## src/rtl/multicycle_controller.sv

```systemverilog
// multicycle_controller
//   Control FSM for the multicycle RV32I core. Steps each instruction through
//   fetch / decode / execute / memory / writeback, drives the shared datapath
//   mux selects, waits on the memory ready handshake and traps on illegal
//   opcodes.
//
//   Optional feature macro: CTRL_JAL_EN (adds the JAL sequence; without it the
//   JAL opcode traps).
//
//   Ports
//     clk, rst_n           clock, asynchronous active-low reset
//     op/funct3/funct7     fields from the instruction register
//     zero                 ALU zero flag (beq decision)
//     mem_ready            memory accepted/completed the request this cycle
//     mem_req/mem_write    memory request strobe and store qualifier
//     adr_src              memory address select (0 PC, 1 ALUOut)
//     ir_write/pc_write    instruction register and PC load enables
//     reg_write            register file write enable
//     alu_src_a/alu_src_b  ALU operand selects
//     result_src           result mux select
//     alu_control          ALU operation
//     imm_src              immediate format, decoded directly from op
//     illegal              sticky illegal-instruction flag
//
//   state     | meaning
//   ----------+------------------------------------------------------------
//   FETCH     | read instruction at PC, PC+4 into PC when memory is ready
//   DECODE    | register read, branch target (OldPC+imm) into ALUOut
//   MEMADR    | effective address rs1+imm for lw/sw
//   MEMREAD   | load request at ALUOut, wait for ready
//   MEMWB     | write loaded data to rd
//   MEMWRITE  | store request at ALUOut, wait for ready
//   EXECR     | R-type ALU operation rs1 op rs2
//   EXECI     | I-type ALU operation rs1 op imm
//   ALUWB     | write ALUOut to rd
//   BEQ       | compare rs1-rs2, take branch target if zero
//   JAL       | PC <= jump target, ALU forms OldPC+4 for the link
//   TRAP      | illegal opcode seen, frozen until reset
module multicycle_controller #(
  parameter int ALU_CTRL_W   = 3,
  parameter int RESULT_SRC_W = 2
) (
  input  logic                    clk,
  input  logic                    rst_n,
  input  logic [6:0]              op,
  input  logic [2:0]              funct3,
  input  logic [6:0]              funct7,
  input  logic                    zero,
  input  logic                    mem_ready,
  output logic                    mem_req,
  output logic                    mem_write,
  output logic                    adr_src,
  output logic                    ir_write,
  output logic                    pc_write,
  output logic                    reg_write,
  output logic [1:0]              alu_src_a,
  output logic [1:0]              alu_src_b,
  output logic [RESULT_SRC_W-1:0] result_src,
  output logic [ALU_CTRL_W-1:0]   alu_control,
  output logic [1:0]              imm_src,
  output logic                    illegal
);

  localparam logic [6:0] OP_LW  = 7'b0000011;
  localparam logic [6:0] OP_SW  = 7'b0100011;
  localparam logic [6:0] OP_R   = 7'b0110011;
  localparam logic [6:0] OP_I   = 7'b0010011;
  localparam logic [6:0] OP_BEQ = 7'b1100011;
  localparam logic [6:0] OP_JAL = 7'b1101111;

  typedef enum logic [3:0] {
    S_FETCH, S_DECODE, S_MEMADR, S_MEMREAD, S_MEMWB, S_MEMWRITE,
    S_EXECR, S_EXECI, S_ALUWB, S_BEQ, S_JAL, S_TRAP
  } state_t;

  // Per-state control word. The fetch/beq/jal/trap flags let the
  // input-qualified enables avoid a comparison on the state register.
  typedef struct packed {
    logic                    mem_req;
    logic                    mem_write;
    logic                    adr_src;
    logic                    reg_write;
    logic [1:0]              alu_src_a;
    logic [1:0]              alu_src_b;
    logic [1:0]              alu_op;
    logic [RESULT_SRC_W-1:0] result_src;
    logic                    fetch;
    logic                    beq;
    logic                    jal;
    logic                    trap;
  } ctl_t;

  state_t state, state_nxt;
  ctl_t   ctl_q;

  function automatic ctl_t decode_ctl(state_t s);
    ctl_t c;
    c = '0;
    case (s)
      S_FETCH: begin
        c.mem_req    = 1'b1;
        c.alu_src_b  = 2'b10;
        c.result_src = RESULT_SRC_W'(2'b10);
        c.fetch      = 1'b1;
      end
      S_DECODE: begin
        c.alu_src_a = 2'b01;
        c.alu_src_b = 2'b01;
      end
      S_MEMADR: begin
        c.alu_src_a = 2'b10;
        c.alu_src_b = 2'b01;
      end
      S_MEMREAD: begin
        c.mem_req = 1'b1;
        c.adr_src = 1'b1;
      end
      S_MEMWB: begin
        c.result_src = RESULT_SRC_W'(2'b01);
        c.reg_write  = 1'b1;
      end
      S_MEMWRITE: begin
        c.mem_req   = 1'b1;
        c.mem_write = 1'b1;
        c.adr_src   = 1'b1;
      end
      S_EXECR: begin
        c.alu_src_a = 2'b10;
        c.alu_op    = 2'b10;
      end
      S_EXECI: begin
        c.alu_src_a = 2'b10;
        c.alu_src_b = 2'b01;
        c.alu_op    = 2'b10;
      end
      S_ALUWB: c.reg_write = 1'b1;
      S_BEQ: begin
        c.alu_src_a = 2'b10;
        c.alu_op    = 2'b01;
        c.beq       = 1'b1;
      end
      S_JAL: begin
        c.alu_src_a = 2'b01;
        c.alu_src_b = 2'b10;
        c.jal       = 1'b1;
      end
      S_TRAP:  c.trap = 1'b1;
      default: ;
    endcase
    return c;
  endfunction

  always_comb begin
    state_nxt = state;
    case (state)
      S_FETCH:  if (mem_ready) state_nxt = S_DECODE;
      S_DECODE: begin
        case (op)
          OP_LW, OP_SW: state_nxt = S_MEMADR;
          OP_R:         state_nxt = S_EXECR;
          OP_I:         state_nxt = S_EXECI;
          OP_BEQ:       state_nxt = S_BEQ;
`ifdef CTRL_JAL_EN
          OP_JAL:       state_nxt = S_JAL;
`endif
          default:      state_nxt = S_TRAP;
        endcase
      end
      S_MEMADR:   state_nxt = (op == OP_SW) ? S_MEMWRITE : S_MEMREAD;
      S_MEMREAD:  if (mem_ready) state_nxt = S_MEMWB;
      S_MEMWB:    state_nxt = S_FETCH;
      S_MEMWRITE: if (mem_ready) state_nxt = S_FETCH;
      S_EXECR:    state_nxt = S_ALUWB;
      S_EXECI:    state_nxt = S_ALUWB;
      S_ALUWB:    state_nxt = S_FETCH;
      S_BEQ:      state_nxt = S_FETCH;
      S_JAL:      state_nxt = S_ALUWB;
      S_TRAP:     state_nxt = S_TRAP;
      default:    state_nxt = S_FETCH;
    endcase
  end

  // Control word is registered alongside the state so outputs come straight
  // from flops; it always equals decode_ctl(state).
  always_ff @(posedge clk or negedge rst_n) begin
    if (!rst_n) begin
      state <= S_FETCH;
      ctl_q <= decode_ctl(S_FETCH);
    end else begin
      state <= state_nxt;
      ctl_q <= decode_ctl(state_nxt);
    end
  end

  // Enables are additionally qualified by rst_n so they drop the instant
  // reset asserts, while the FETCH request reappears as soon as it releases.
  // ir_write/pc_write/beq use the same-cycle handshake and zero flag.
  assign mem_req    = rst_n & ctl_q.mem_req;
  assign mem_write  = rst_n & ctl_q.mem_write;
  assign adr_src    = ctl_q.adr_src;
  assign reg_write  = rst_n & ctl_q.reg_write;
  assign ir_write   = rst_n & ctl_q.fetch & mem_ready;
  assign pc_write   = rst_n & ((ctl_q.fetch & mem_ready) | (ctl_q.beq & zero) | ctl_q.jal);
  assign illegal    = rst_n & ctl_q.trap;
  assign alu_src_a  = ctl_q.alu_src_a;
  assign alu_src_b  = ctl_q.alu_src_b;
  assign result_src = ctl_q.result_src;

  always_comb begin
    alu_control = ALU_CTRL_W'(3'b000);
    case (ctl_q.alu_op)
      2'b01: alu_control = ALU_CTRL_W'(3'b001);
      2'b10: begin
        case (funct3)
          // op[5] separates R-type (sub allowed) from addi
          3'b000:  alu_control = (op[5] & funct7[5]) ? ALU_CTRL_W'(3'b001)
                                                     : ALU_CTRL_W'(3'b000);
          3'b010:  alu_control = ALU_CTRL_W'(3'b101);
          3'b110:  alu_control = ALU_CTRL_W'(3'b011);
          3'b111:  alu_control = ALU_CTRL_W'(3'b010);
          default: alu_control = ALU_CTRL_W'(3'b000);
        endcase
      end
      default: alu_control = ALU_CTRL_W'(3'b000);
    endcase
  end

  always_comb begin
    imm_src = 2'b00;
    case (op)
      OP_SW:   imm_src = 2'b01;
      OP_BEQ:  imm_src = 2'b10;
      OP_JAL:  imm_src = 2'b11;
      default: imm_src = 2'b00;
    endcase
  end

  logic unused_funct7;
  assign unused_funct7 = ^{funct7[6], funct7[4:0]};

endmodule

```

## config.mk

```make
export PLATFORM = asap7
export DESIGN_NAME = multicycle_controller
export DESIGN_NICKNAME = d
export VERILOG_FILES = /design/src/rtl/multicycle_controller.sv
export SDC_FILE = /design/constraint.sdc
export NUM_CORES = 1
export LEC_CHECK = 0
export BUFFER_PORTS_ARGS = -buffer_cell BUFx2_ASAP7_75t_R
export CAP_MARGIN = 0
export CORE_MARGIN = 1
export CORE_UTILIZATION = 51
export CORNER = TC
export DETAILED_ROUTE_END_ITERATION = 8
export PLACE_DENSITY = 0.81
export SLEW_MARGIN = 40
export SYNTH_ARGS = -nofsm -noshare
export SYNTH_HDL_FRONTEND = slang
export SYNTH_SLANG_ARGS = --single-unit
```

## constraint.sdc

```tcl
# times in ps, capacitances in fF
create_clock -name clk -period 318 [get_ports clk]
set_input_delay 31.8 -clock clk [delete_from_list [all_inputs] [get_ports clk]]
set_output_delay 31.8 -clock clk [all_outputs]
set_load 1 [all_outputs]
```

# Word-level counts from Yosys, hierarchy flattened
# Cells that the tools add are included.
[classes]
muxes = 22
n_bitwise = 12
n_eq_ne = 30
reduce_logical = 13
[op_table]
columns = ["cell", "n"]
rows = [
  ["$eq 4x3->1 const B", 7],
  ["$pmux 4 s7", 1],
  ["$eq 4x4->1 const B", 6],
  ["$eq 4x2->1 const B", 4],
  ["$pmux 2 s2", 4],
  ["$pmux 4 s4", 1],
  ["$eq 7x6->1 const B", 2],
  ["$eq 7x7->1 const B", 2],
  ["$mux 4", 3],
  ["$pmux 3 s4", 1],
  ["$reduce_or 2->1", 6],
  ["$and 1x1->1", 10],
  ["$mux 1", 9],
  ["$reduce_or 3->1", 3],
  ["$eq 4x1->1 const B", 2],
  ["$logic_not 4->1", 2],
  ["$eq 7x2->1 const B", 1],
  ["$eq 7x5->1 const B", 1],
  ["$eq 3x3->1 const B", 2],
  ["$pmux 2 s3", 1],
  ["$pmux 3 s2", 1],
  ["$reduce_or 4->1", 1],
  ["$eq 3x2->1 const B", 1],
  ["$logic_not 3->1", 1],
  ["other kinds (4)", 5],
]
[totals]
in_bits = 21
output_inout_bits = 18
elab_cells = 90
reg_bits = 20

# Longest topological paths before layout
# Gate-level depths: netlist of run 1.
[depth]
word_depth = 7
ltp_mapped = 8
ltp_nobuf = 7

# Least setup slack after synthesis of run 1
# No wires, ideal clock.
[synth_path]
path_kind = "register to register"
start = "register state[0]"
end = "register ctl_q, in the netlist adr_src"
slack_ps = 47.6
required_time_ps = 299.4
arrival_ps = 251.8
path_buffers = 1
period_less_slack_ps = 270.4
path_stages_with_launch = 8
setup_time_ps = 18.6
cell_sequence = "DFFASRHQNx1 -> INVx1 -> AND5x1 -> AO21x1 -> AO32x1 -> BUFx2 -> AND3x4 -> OR2x2"
[synth_via]
elab_chain_len = 6
word_cells_on_any_way = 18
classes_between = "eq/ne (10); mux (5); reduce/logical (3)"
[synth_lines]
columns = ["element", "line_no", "rtl"]
rows = [
  ["start, declared", "93", "state_t state, state_nxt;"],
  ["start signal, assigned", "190", "state <= state_nxt;"],
  ["$eq 4x4->1 or $eq 4x3->1 (tied branches)", "155", "case (state)"],
  ["$reduce_or 3->1 (no line)", "--", ""],
  ["$pmux 4 s7 (*)", "155", ""],
  ["named net state_nxt[2]", "93", ""],
  ["$eq 4x3->1 or $eq 4x2->1 (tied branches)", "99", "case (s)"],
  ["$reduce_or 2->1 (no line) (*)", "--", ""],
  ["$mux 1 (*)", "99", ""],
  ["end signal, assigned", "188", "ctl_q <= decode_ctl(S_FETCH);"],
  ["end signal, assigned", "191", "ctl_q <= decode_ctl(state_nxt);"],
  ["end, declared", "94", "ctl_t ctl_q;"],
]
# The timed path passes the listed nets; every way through them passes the cells marked *.

# Worst setup path after layout of run 1
[layout_path]
start = "register state[0]"
end = "register ctl_q, in the netlist alu_src_a[1]"
[layout_via]
elab_chain_len = 6
word_cells_on_any_way = 23
classes_between = "eq/ne (14); mux (5); reduce/logical (4)"
[layout_lines]
columns = ["element", "line_no"]
rows = [
  ["$eq 4x4->1 or $eq 4x3->1 (tied branches)", "155"],
  ["$reduce_or 3->1 (no line)", "--"],
  ["$pmux 4 s7 (*)", "155"],
  ["named net state_nxt[0]", "93"],
  ["$eq 4x4->1, or another cell as far along", "99"],
  ["$reduce_or 4->1 (no line) or $reduce_or 2->1 (tied branches)", "--"],
  ["$pmux 2 s2 (*)", "99"],
]
# Marked as above.

==> impl_metrics.yaml, run 1 <==
status:
  outcome: "complete, no violations"
floorplanning:
  die_area_um2: 55.29
  die_y_um: 7.436
  die_width_um: 7.436
  ios: 39
  num_rows: 19
  initial_utilization_pct: 54.42
  core_um2: 27.70
yosys:
  synth_top_area_cell: "DFFASRHQNx1"
  synth_warnings: 1
  synth_cells: 112
  netlist_area_um2: 15.08
  ys_seq_area_share_pct: 40.23
  async_flop_share_pct: 100.0
  postSynthAreaPerCell_um2: 0.1346
  yosysUniqueCellTypes: 29
  synth_commonest_cells: "DFFASRHQNx1 (16), INVx1 (16), AND2x2 (13)"
  ys.flop_type: "DFFASRHQNx1"
  ys_seq_elements: 16
  synth_top_cell_area_share_pct: 40.23
  synthTopCellsByArea: "DFFASRHQNx1 (40%), AND2x2 (7.5%), AND3x1 (4.6%)"
min_path:
  hold_class: "input port to asynchronous set/reset pin"
clocking:
  cts_htree_levels: 1
  cts_buffer_depth: 2
  cts-root-buf: "BUFx2"
  cts_resized: 0
  clk_pin_slew_ps: 28
  cts_buffers: 3
  tritoncts: "done"
  cts_sinks: 16
  clk_latency_ps: 44
timing:
  final.period_utilization_pct: 90.91
  max_freq_ghz: 3.459
  finalSetupTns_ps: 0
  finClkSkew_ps: 3.590
  rsz0062_at_grt: "false"
  fin_crit_ps: 289.1
  worst_pin_slew_ps: 88.78
  setup_violations: 0
  slew_violations: 0
  hold_viol_final: 0
  relSlewSlack_pct: 72.26
setup_path:
  cp_common_cell: "OAI21x1"
  reg2reg_depth: 6
  arrival_ps: 319
  reg2reg_slack_ps: 29
  crit_slowest_cell: "DFFASRHQNx1"
  startpoint_type: "register"
  crit-reg2reg-capture: "alu_src_a[1]$_DFF_PN0_"
  crit_chain: "INVx1 > AND3x1 > OAI21x1 > OAI21x1 > AND3x4 > AO211x2"
  cp_max_fo: 8
  cp_data_required_time_ps: 348
  cpPeakStageDelay_ps: 84
  regToRegStartpoint: "state[0]$_DFF_PN0_"
  path_class: "register to register"
  critical_path.endpoint_type: "register"
layout:
  ff_latch_area_um2: 6.065
  areaGrowthSynthToFinish_pct: 25.92
  nFillCells: 161
  final_nets: 179
  antennaDiodeCount: 0
  drive_above_1_share_pct: 45.86
  multi_input_area_um2: 7.086
routing:
  post-route-drc-count: 0
  drt_pass1_iterations: 2
  drt_iter0_markers: 26
  vias_per_cell: 5.692
  post_drt_wl_per_cell_um: 1.379
  vias: 1110
  wirelength_um: 269
  ant_nets: 0
grt:
  grt_max_degree: 23
  grt_pass1_wl_um: 463
  grt_overflow: 0
  grt_pass1_vias: 1083
  grt.total_usage_pct: 6.252
pwr:
  ir_drop_v: 0.002799
  powerDensity_nw_per_um2: 4533
  leakagePower_nw: 16.18
  p_total_uw: 86.05
placed_design:
  dp_hpwl_um: 220.3
  place.gp.congestion: 0.4699
  io_buffers: 32
job:
  drv_cap: 0
cells in the final DEF (no fill, tap or decap), types with 4 or more instances in the layout:
cell	netlist	final
BUFx2	7	36
DFFASRHQNx1	16	16
AO21x1	6	6
TIEHIx1	1	16
AND3x1	8	8
AND5x1	4	4
INVx1	16	16
NOR2x1	4	4
AND2x2	13	13
logic make-up after synthesis:
kind of cell,synth area share [%]
flops,40.23
simple gates,32.21
other cells,0.2901
xor+xnor,1.064
compound gates,13.73
buf+inv,12.48
metrics by stage:
| stage | cells | hold WS [ps] | setup slack (ps) | util [%] | cell area, um2 |
|---|---|---|---|---|---|
| after global routing | 195 | 8.392 | 21.65 | 68.53 | 18.98 |
| after floorplan | 127 | 5.132 | 47.56 | - | 15.73 |
| final | 195 | 7.462 | 28.89 | 68.53 | 18.98 |
| after detailed placement | 190 | 45.94 | 39.17 | 66.84 | 18.52 |
| after global placement | 190 | 45.39 | 41.17 | 66.84 | 18.52 |
| after CTS | 195 | 8.841 | 31.65 | 68.53 | 18.98 |
area by class of cell:
cell class | instances | area share, %
multi-input cells | 65 | 37.33
flip-flops and latches | 16 | 31.95
repair buffers | 36 | 14.06
well taps | 38 | 5.837
inverters | 20 | 5.069
tie cells | 16 | 3.687
clock buffers | 4 | 2.074
power breakdown:
part / internal (mW) / total [mW] / switching, mW
registers: 0.0363 / 0.0363 / 0
logic: 0.00466 / 0.0114 / 0.00671
clock network: 0.0202 / 0.0383 / 0.0181
total: 0.0612 / 0.0860 / 0.0248
worst max-delay path by stage:
stage,endpoint,from
global placement,alu_src_a[1]$_DFF_PN0_,state[0]$_DFF_PN0_
finish,alu_src_a[1]$_DFF_PN0_,state[0]$_DFF_PN0_
floorplan,adr_src$_DFF_PN0_,state[0]$_DFF_PN0_
detailed placement,alu_src_a[1]$_DFF_PN0_,state[0]$_DFF_PN0_
CTS,alu_src_a[1]$_DFF_PN0_,state[0]$_DFF_PN0_
global route,alu_src_a[1]$_DFF_PN0_,state[0]$_DFF_PN0_
registers in the layout, indices dropped and copies added (netlist names):
signal,flops
ctl_q,6
result_src,2
alu_src_a,2
adr_src,1
state,4
alu_src_b,1
what timing repair did:
item	4_1_cts	5_1_grt
hold endpoints to repair	14	0
hold buffers	1	0
setup buffers	0	0
critical path: cells and delay by family (launching register included):
family / cells / cell delay [ps]
DFF: 1 / 84
AOI/OAI and AO/OA: 3 / 79
and+or+nand+nor: 2 / 77
buffers and inverters: 1 / 34
layer usage:
| layer | global-route usage [%] | wire length (um) | vias to the layer above |
|---|---|---|---|
| M1 | - | - | 443 |
| M2 | 12.40 | 91 | 575 |
| M3 | 13.54 | 140 | 74 |
| M4 | 1.449 | 22 | 18 |
| M5 | 2.956 | 15 | 0 |
| M6 | 0 | 0 | 0 |
| M7 | 0 | 0 | - |
Note: power is estimated with default switching activity, not from simulation.
==> inputs of run 2 (changes only) <==
--- a/config.mk
+++ b/config.mk
@@ -8,10 +8,10 @@
 export BUFFER_PORTS_ARGS = -buffer_cell BUFx2_ASAP7_75t_R
 export CAP_MARGIN = 0
 export CORE_MARGIN = 1
-export CORE_UTILIZATION = 51
+export CORE_UTILIZATION = 50
 export CORNER = TC
 export DETAILED_ROUTE_END_ITERATION = 8
-export PLACE_DENSITY = 0.81
+export PLACE_DENSITY = 0.79
 export SLEW_MARGIN = 40
 export SYNTH_ARGS = -nofsm -noshare
 export SYNTH_HDL_FRONTEND = slang
==> run 2 against run 1 <==
Register-to-register slack about the same. Global-route usage decreased by 0.22 points. Clock skew increased by 0.093 ps. Sequential share of layout area decreased by 0.098 points. Routed wire length decreased by 3.0%. First-iteration DRC count increased by 27%. Sequential power about the same. Die area increased by 1.5%. Maximum frequency increased by 0.44%. Highest routed layer unchanged.
==> impl_metrics.yaml, run 2 (synthesis results as in run 1) <==
timing:
  fin_crit_ps: 287.8
  max_freq_ghz: 3.474
  finClkSkew_ps: 3.683
  hold_viol_final: 0
  relSlewSlack_pct: 71.59
  rsz0062_at_grt: "false"
  slew_violations: 0
  finalSetupTns_ps: 0
  setup_violations: 0
  layout_setup_ws_ps: 30.15
  final.period_utilization_pct: 90.52
  fin_hold_ws_ps: 8.129
  worst_pin_slew_ps: 90.90
grt:
  grt_overflow: 0
  grt.total_usage_pct: 6.035
  grt_use_m4_pct: 1.813
  m2_usage_pct: 11.57
  grt_pass1_wl_um: 446
  busiest_layer: "M3"
  grt_pass1_vias: 1067
  m3_usage_pct: 12.65
  grt_max_degree: 23
floorplanning:
  initial_utilization_pct: 51.19
  die_y_um: 7.491
  num_rows: 20
  core_um2: 29.45
  die_width_um: 7.491
  ios: 39
  die_area_um2: 56.12
routing:
  dr_wl_m3_um: 133
  drt_iter0_markers: 33
  post-route-drc-count: 0
  vias_per_cell: 5.594
  wl_m4_um: 28
  m2Wirelength_um: 84
  vias: 1102
  post_drt_wl_per_cell_um: 1.325
  wirelength_um: 261
  ant_nets: 0
  drt_pass1_iterations: 2
layout:
  top_register: "ctl_q"
  final_cell_mix: "BUFx2 (36), INVx1 (16), DFFASRHQNx1 (16), TIEHIx1 (16), AND2x2 (13)"
  multi_input_area_um2: 7.086
  drive_above_1_share_pct: 45.86
  final_nets: 179
  antennaDiodeCount: 0
  mostFrequentLayoutCell: "BUFx2"
  largestRegisters: "ctl_q x6, state x4"
  nFillCells: 173
  areaGrowthSynthToFinish_pct: 26.30
  ff_latch_area_um2: 6.065
  fin_cells: 197
  largest_reg_flops: 6
  fin_area_um2: 19.04
clocking:
  clk_pin_slew_ps: 28
  cts_buffer_depth: 2
  cts-root-buf: "BUFx2"
  cts_buffers: 3
  clk_latency_ps: 44
  cts_sinks: 16
  cts_setup_buffers: 0
  tritoncts: "done"
  cts_htree_levels: 1
placed_design:
  place.gp.congestion: 0.4579
  placedCellCount: 192
  dp_hpwl_um: 224.2
  pre_cts_ws_ps: 34.63
  place_area_um2: 18.57
  io_buffers: 32
pwr:
  powerDensity_nw_per_um2: 4514
  ir_drop_v: 0.002679
  leakagePower_nw: 16.18
setup_path:
  path_class: "register to register"
  regToRegStartpoint: "state[0]$_DFF_PN0_"
  reg2reg_slack_ps: 30
  arrival_ps: 318
  reg2reg_depth: 6
  crit-reg2reg-capture: "alu_src_a[1]$_DFF_PN0_"
  critical_path.endpoint_type: "register"
  startpoint_type: "register"
  cp_max_fo: 8
  cp_data_required_time_ps: 348
min_path:
  hold_class: "input port to asynchronous set/reset pin"
job:
  drv_cap: 0
status:
  outcome: "complete, no violations"
==> run 2: critical path: stages (launching register included) <==
cell	delay (ps)
DFFASRHQNx1	84
INVx1	33
AND3x1	34
OAI21x1	11
OAI21x1	46
AND3x4	42
AO211x2	22
==> run 2: per-stage QoR <==
step	utilization (%)	power (mW)
2_1_floorplan	-	0.04261
3_3_place_gp	63.07	0.04854
3_5_place_dp	63.07	0.04881
4_1_cts	64.65	0.08608
5_1_grt	64.65	0.08865
6_report	64.65	0.08596
==> run 2: worst max-delay path by stage <==
stage,start,to,cells after the start
after floorplan,state[0]$_DFF_PN0_,adr_src$_DFF_PN0_,7
after global placement,state[0]$_DFF_PN0_,alu_src_a[1]$_DFF_PN0_,6
after detailed placement,state[0]$_DFF_PN0_,alu_src_a[1]$_DFF_PN0_,6
after CTS,state[0]$_DFF_PN0_,alu_src_a[1]$_DFF_PN0_,6
after global routing,state[0]$_DFF_PN0_,alu_src_a[1]$_DFF_PN0_,6
final,state[0]$_DFF_PN0_,alu_src_a[1]$_DFF_PN0_,6
==> run 2: where the power goes <==
| group | total, mW | switching (mW) | internal, mW | leakage (nW) |
|---|---|---|---|---|
| registers | 0.0363 | 0 | 0.0363 | 2.51 |
| logic | 0.0114 | 0.00673 | 0.00466 | 13.2 |
| clock network | 0.0382 | 0.0180 | 0.0202 | 0.443 |
| total | 0.0860 | 0.0247 | 0.0612 | 16.2 |
==> run 2: layer usage <==
metal	share of wire, %	vias to the layer above
M1	-	443
M6	0	0
M5	5.7	0
M7	0	-
M4	11	16
M3	51	70
M2	32	573
==> run 2: area by class of cell <==
type                            instances  share of cell area (%)
Multi-Input combinational cell         65                   37.21
Sequential cell                        16                   31.85
Timing Repair Buffer                   36                   14.01
Tap cell                               40                   6.126
Inverter                               20                   5.054
Tie cell                               16                   3.675
Clock buffer                            4                   2.067
==> run 2: repair_timing <==
action,in CTS,in global routing
endpoints found under the hold margin,14,0
gates resized for setup,0,0
hold buffers,1,0
==> inputs of run 3 (changes only) <==
--- a/config.mk
+++ b/config.mk
@@ -5,13 +5,14 @@
 export SDC_FILE = /design/constraint.sdc
 export NUM_CORES = 1
 export LEC_CHECK = 0
+export ABC_AREA = 1
 export BUFFER_PORTS_ARGS = -buffer_cell BUFx2_ASAP7_75t_R
 export CAP_MARGIN = 0
 export CORE_MARGIN = 1
 export CORE_UTILIZATION = 50
 export CORNER = TC
 export DETAILED_ROUTE_END_ITERATION = 8
-export PLACE_DENSITY = 0.79
+export PLACE_DENSITY = 0.77
 export SLEW_MARGIN = 40
 export SYNTH_ARGS = -nofsm -noshare
 export SYNTH_HDL_FRONTEND = slang
==> run 3 against run 2 <==
Register-to-register slack worse by 3 ps. Combinational power rose to 23 times the previous value. Critical path depth is 2 higher. Sequential cell count unchanged. Via count increased by 4.6%. Clock skew down 1.7 ps. Power grew to 4.6 times the previous value. Sequential power grew to 2.7 times the previous value. Global-route usage decreased by 0.082 points.
==> impl_metrics.yaml, run 3 <==
floorplanning:
  ios: 39
  initial_utilization_pct: 53.20
  core_um2: 33.68
  die_width_um: 7.986
  num_rows: 21
  die_area_um2: 63.78
  die_y_um: 7.986
setup_path:
  cp_data_required_time_ps: 345
  arrival_ps: 318
  critical_path.endpoint_type: "register"
  startpoint_type: "register"
  cp_max_fo: 5
  path_class: "register to register"
yosys:
  ys_seq_area_share_pct: 33.85
  postSynthAreaPerCell_um2: 0.1358
  async_flop_share_pct: 100.0
  synth_top_area_cell: "DFFASRHQNx1"
  yosysMostFrequentCell: "INVx1"
  synth_commonest_cells: "INVx1 (21), DFFASRHQNx1 (16), NAND2x2 (15), NOR2x1 (15), NOR2x2 (12)"
  synth_top_cell_area_share_pct: 33.85
  synth_warnings: 1
  ys.flop_type: "DFFASRHQNx1"
  ys_seq_elements: 16
  yosysUniqueCellTypes: 23
  netlist_area_um2: 17.92
  synth_cells: 132
  synthTopCellsByArea: "DFFASRHQNx1 (34%), NAND2x2 (12%), NOR2x2 (9.8%)"
timing:
  setup_violations: 0
  final.period_utilization_pct: 91.36
  fin_crit_ps: 290.5
  fin_hold_ws_ps: 6.363
  rsz0062_at_grt: "false"
  finClkSkew_ps: 1.959
  slew_violations: 0
  worst_pin_slew_ps: 90.51
  relSlewSlack_pct: 71.72
  max_freq_ghz: 3.442
  hold_viol_final: 0
  finalSetupTns_ps: 0
routing:
  drt_pass1_iterations: 2
  drt_iter0_markers: 1
  ant_nets: 0
  vias_per_cell: 5.265
  post-route-drc-count: 0
  wirelength_um: 283
  vias: 1153
  post_drt_wl_per_cell_um: 1.292
layout:
  drive_above_1_share_pct: 45.76
  top_register: "ctl_q"
  largestRegisters: "ctl_q x6, state x4"
  mostFrequentLayoutCell: "BUFx2"
  largest_reg_flops: 6
  antennaDiodeCount: 0
  final_util_pct: 64.94
  areaGrowthSynthToFinish_pct: 22.05
  final_nets: 199
  final_cell_mix: "BUFx2 (36), INVx1 (21), DFFASRHQNx1 (16), TIEHIx1 (16)"
clocking:
  cts-root-buf: "BUFx2"
  cts_buffer_depth: 2
  cts_buffers: 3
  tritoncts: "done"
  clk_pin_slew_ps: 29
  cts_sinks: 16
  cts_setup_buffers: 0
  cts_htree_levels: 1
  clk_latency_ps: 43
  cts_resized: 0
pwr:
  leakagePower_nw: 15.68
  ir_drop_v: 0.004825
  p_sw_uw: 204.8
  swShare_pct: 51.61
  pwr-share-seq_pct: 24.4
  internal_power_uw: 192.0
  clkPwrFrac_pct: 9.7
  p_comb_share_pct: 65.9
  powerDensity_nw_per_um2: 18140
min_path:
  hold_class: "input port to asynchronous set/reset pin"
job:
  drv_cap: 0
grt:
  grt_pass1_wl_um: 503
  grt_max_degree: 20
  grt_pass1_vias: 1189
  grt.total_usage_pct: 5.954
  grt_overflow: 0
placed_design:
  io_buffers: 32
  place.gp.congestion: 0.5218
  dp_hpwl_um: 256.7
status:
  outcome: "complete, no violations"
run 3: cell types whose count changed after synthesis, moves of 8 or more:
cell | before | now
NOR2x1 | 4 | 15
AND2x2 | 13 | 5
NOR2x2 | 0 | 12
NAND2x2 | 0 | 15
run 3: per-layer routing:
metal / GRT usage [%] / up-vias / routed length [um]
M1: - / 461 / -
M2: 11.07 / 616 / 93
M3: 13.79 / 58 / 156
M4: 1.901 / 18 / 19
M5: 1.992 / 0 / 14
M6: 0 / 0 / 0
M7: 0 / - / 0
run 3: logic make-up after synthesis:
| group | after synthesis | share of synthesized area (%) |
|---|---|---|
| simple gates | 64 | 44.34 |
| compound gates | 16 | 9.276 |
| buf+inv | 35 | 12.29 |
| other cells | 1 | 0.2441 |
| flops | 16 | 33.85 |
run 3: final timing paths:
| check | cells after the start | to | from | slack (ps) |
|---|---|---|---|---|
| setup / recovery | 8 | alu_src_a[1]$_DFF_PN0_ | state[1]$_DFF_PN0_ | 27 |
| hold / removal | 2 | ctl_q[12]$_DFF_PN0_ | rst_n | 6 |
| setup reg to reg | 8 | alu_src_a[1]$_DFF_PN0_ | state[1]$_DFF_PN0_ | 27 |
| hold reg to reg | 3 | result_src[0]$_DFF_PN0_ | state[1]$_DFF_PN0_ | 114 |
| max in group asynchronous | 2 | result_src[1]$_DFF_PN1_ | rst_n | 263 |
| min in group clk | 4 | adr_src$_DFF_PN0_ | mem_ready | 21 |
run 3: power by group through the flow:
| stage | combinational, mW | clock, mW | sequential [mW] |
|---|---|---|---|
| floorplan | 0.251 | 0 | 0.0929 |
| global placement | 0.258 | 0 | 0.0981 |
| detailed placement | 0.263 | 0 | 0.0986 |
| CTS | 0.263 | 0.0391 | 0.0970 |
| global route | 0.274 | 0.0403 | 0.0982 |
| finish | 0.261 | 0.0385 | 0.0968 |
run 3: worst max-delay path: stages (launching register included):
cell	delay (ps)
DFFASRHQNx1	89
INVx4	24
NOR2x1	19
NAND2x2	24
NOR2x2	18
AO21x1	44
NOR2x2	24
NAND2x2	16
NAND2x2	14
run 3: final cells by class:
cell class | instances | area, um2
tie | 16 | 0.6998
tap | 42 | 1.225
sequential | 16 | 6.065
clock buffer | 4 | 0.3937
fill | 180 | 11.81
timing repair buffer | 34 | 2.493
inverter | 27 | 1.385
multi-input combinational | 80 | 9.608
run 3: what timing repair did:
item / in CTS / in global routing
setup endpoints to repair: 0 / 0
hold endpoints to repair: 14 / 0
hold buffers: 1 / 0
run 3: stage by stage:
stage	std cells	worst slack (ps)	power, mW	instance area, um2
floorplan	147	50.71	0.3440	18.57
global placement	214	33.51	0.3562	21.40
detailed placement	214	30.55	0.3613	21.40
CTS	219	27.65	0.3992	21.87
global route	219	18.35	0.4126	21.87
finish	219	27.48	0.3968	21.87
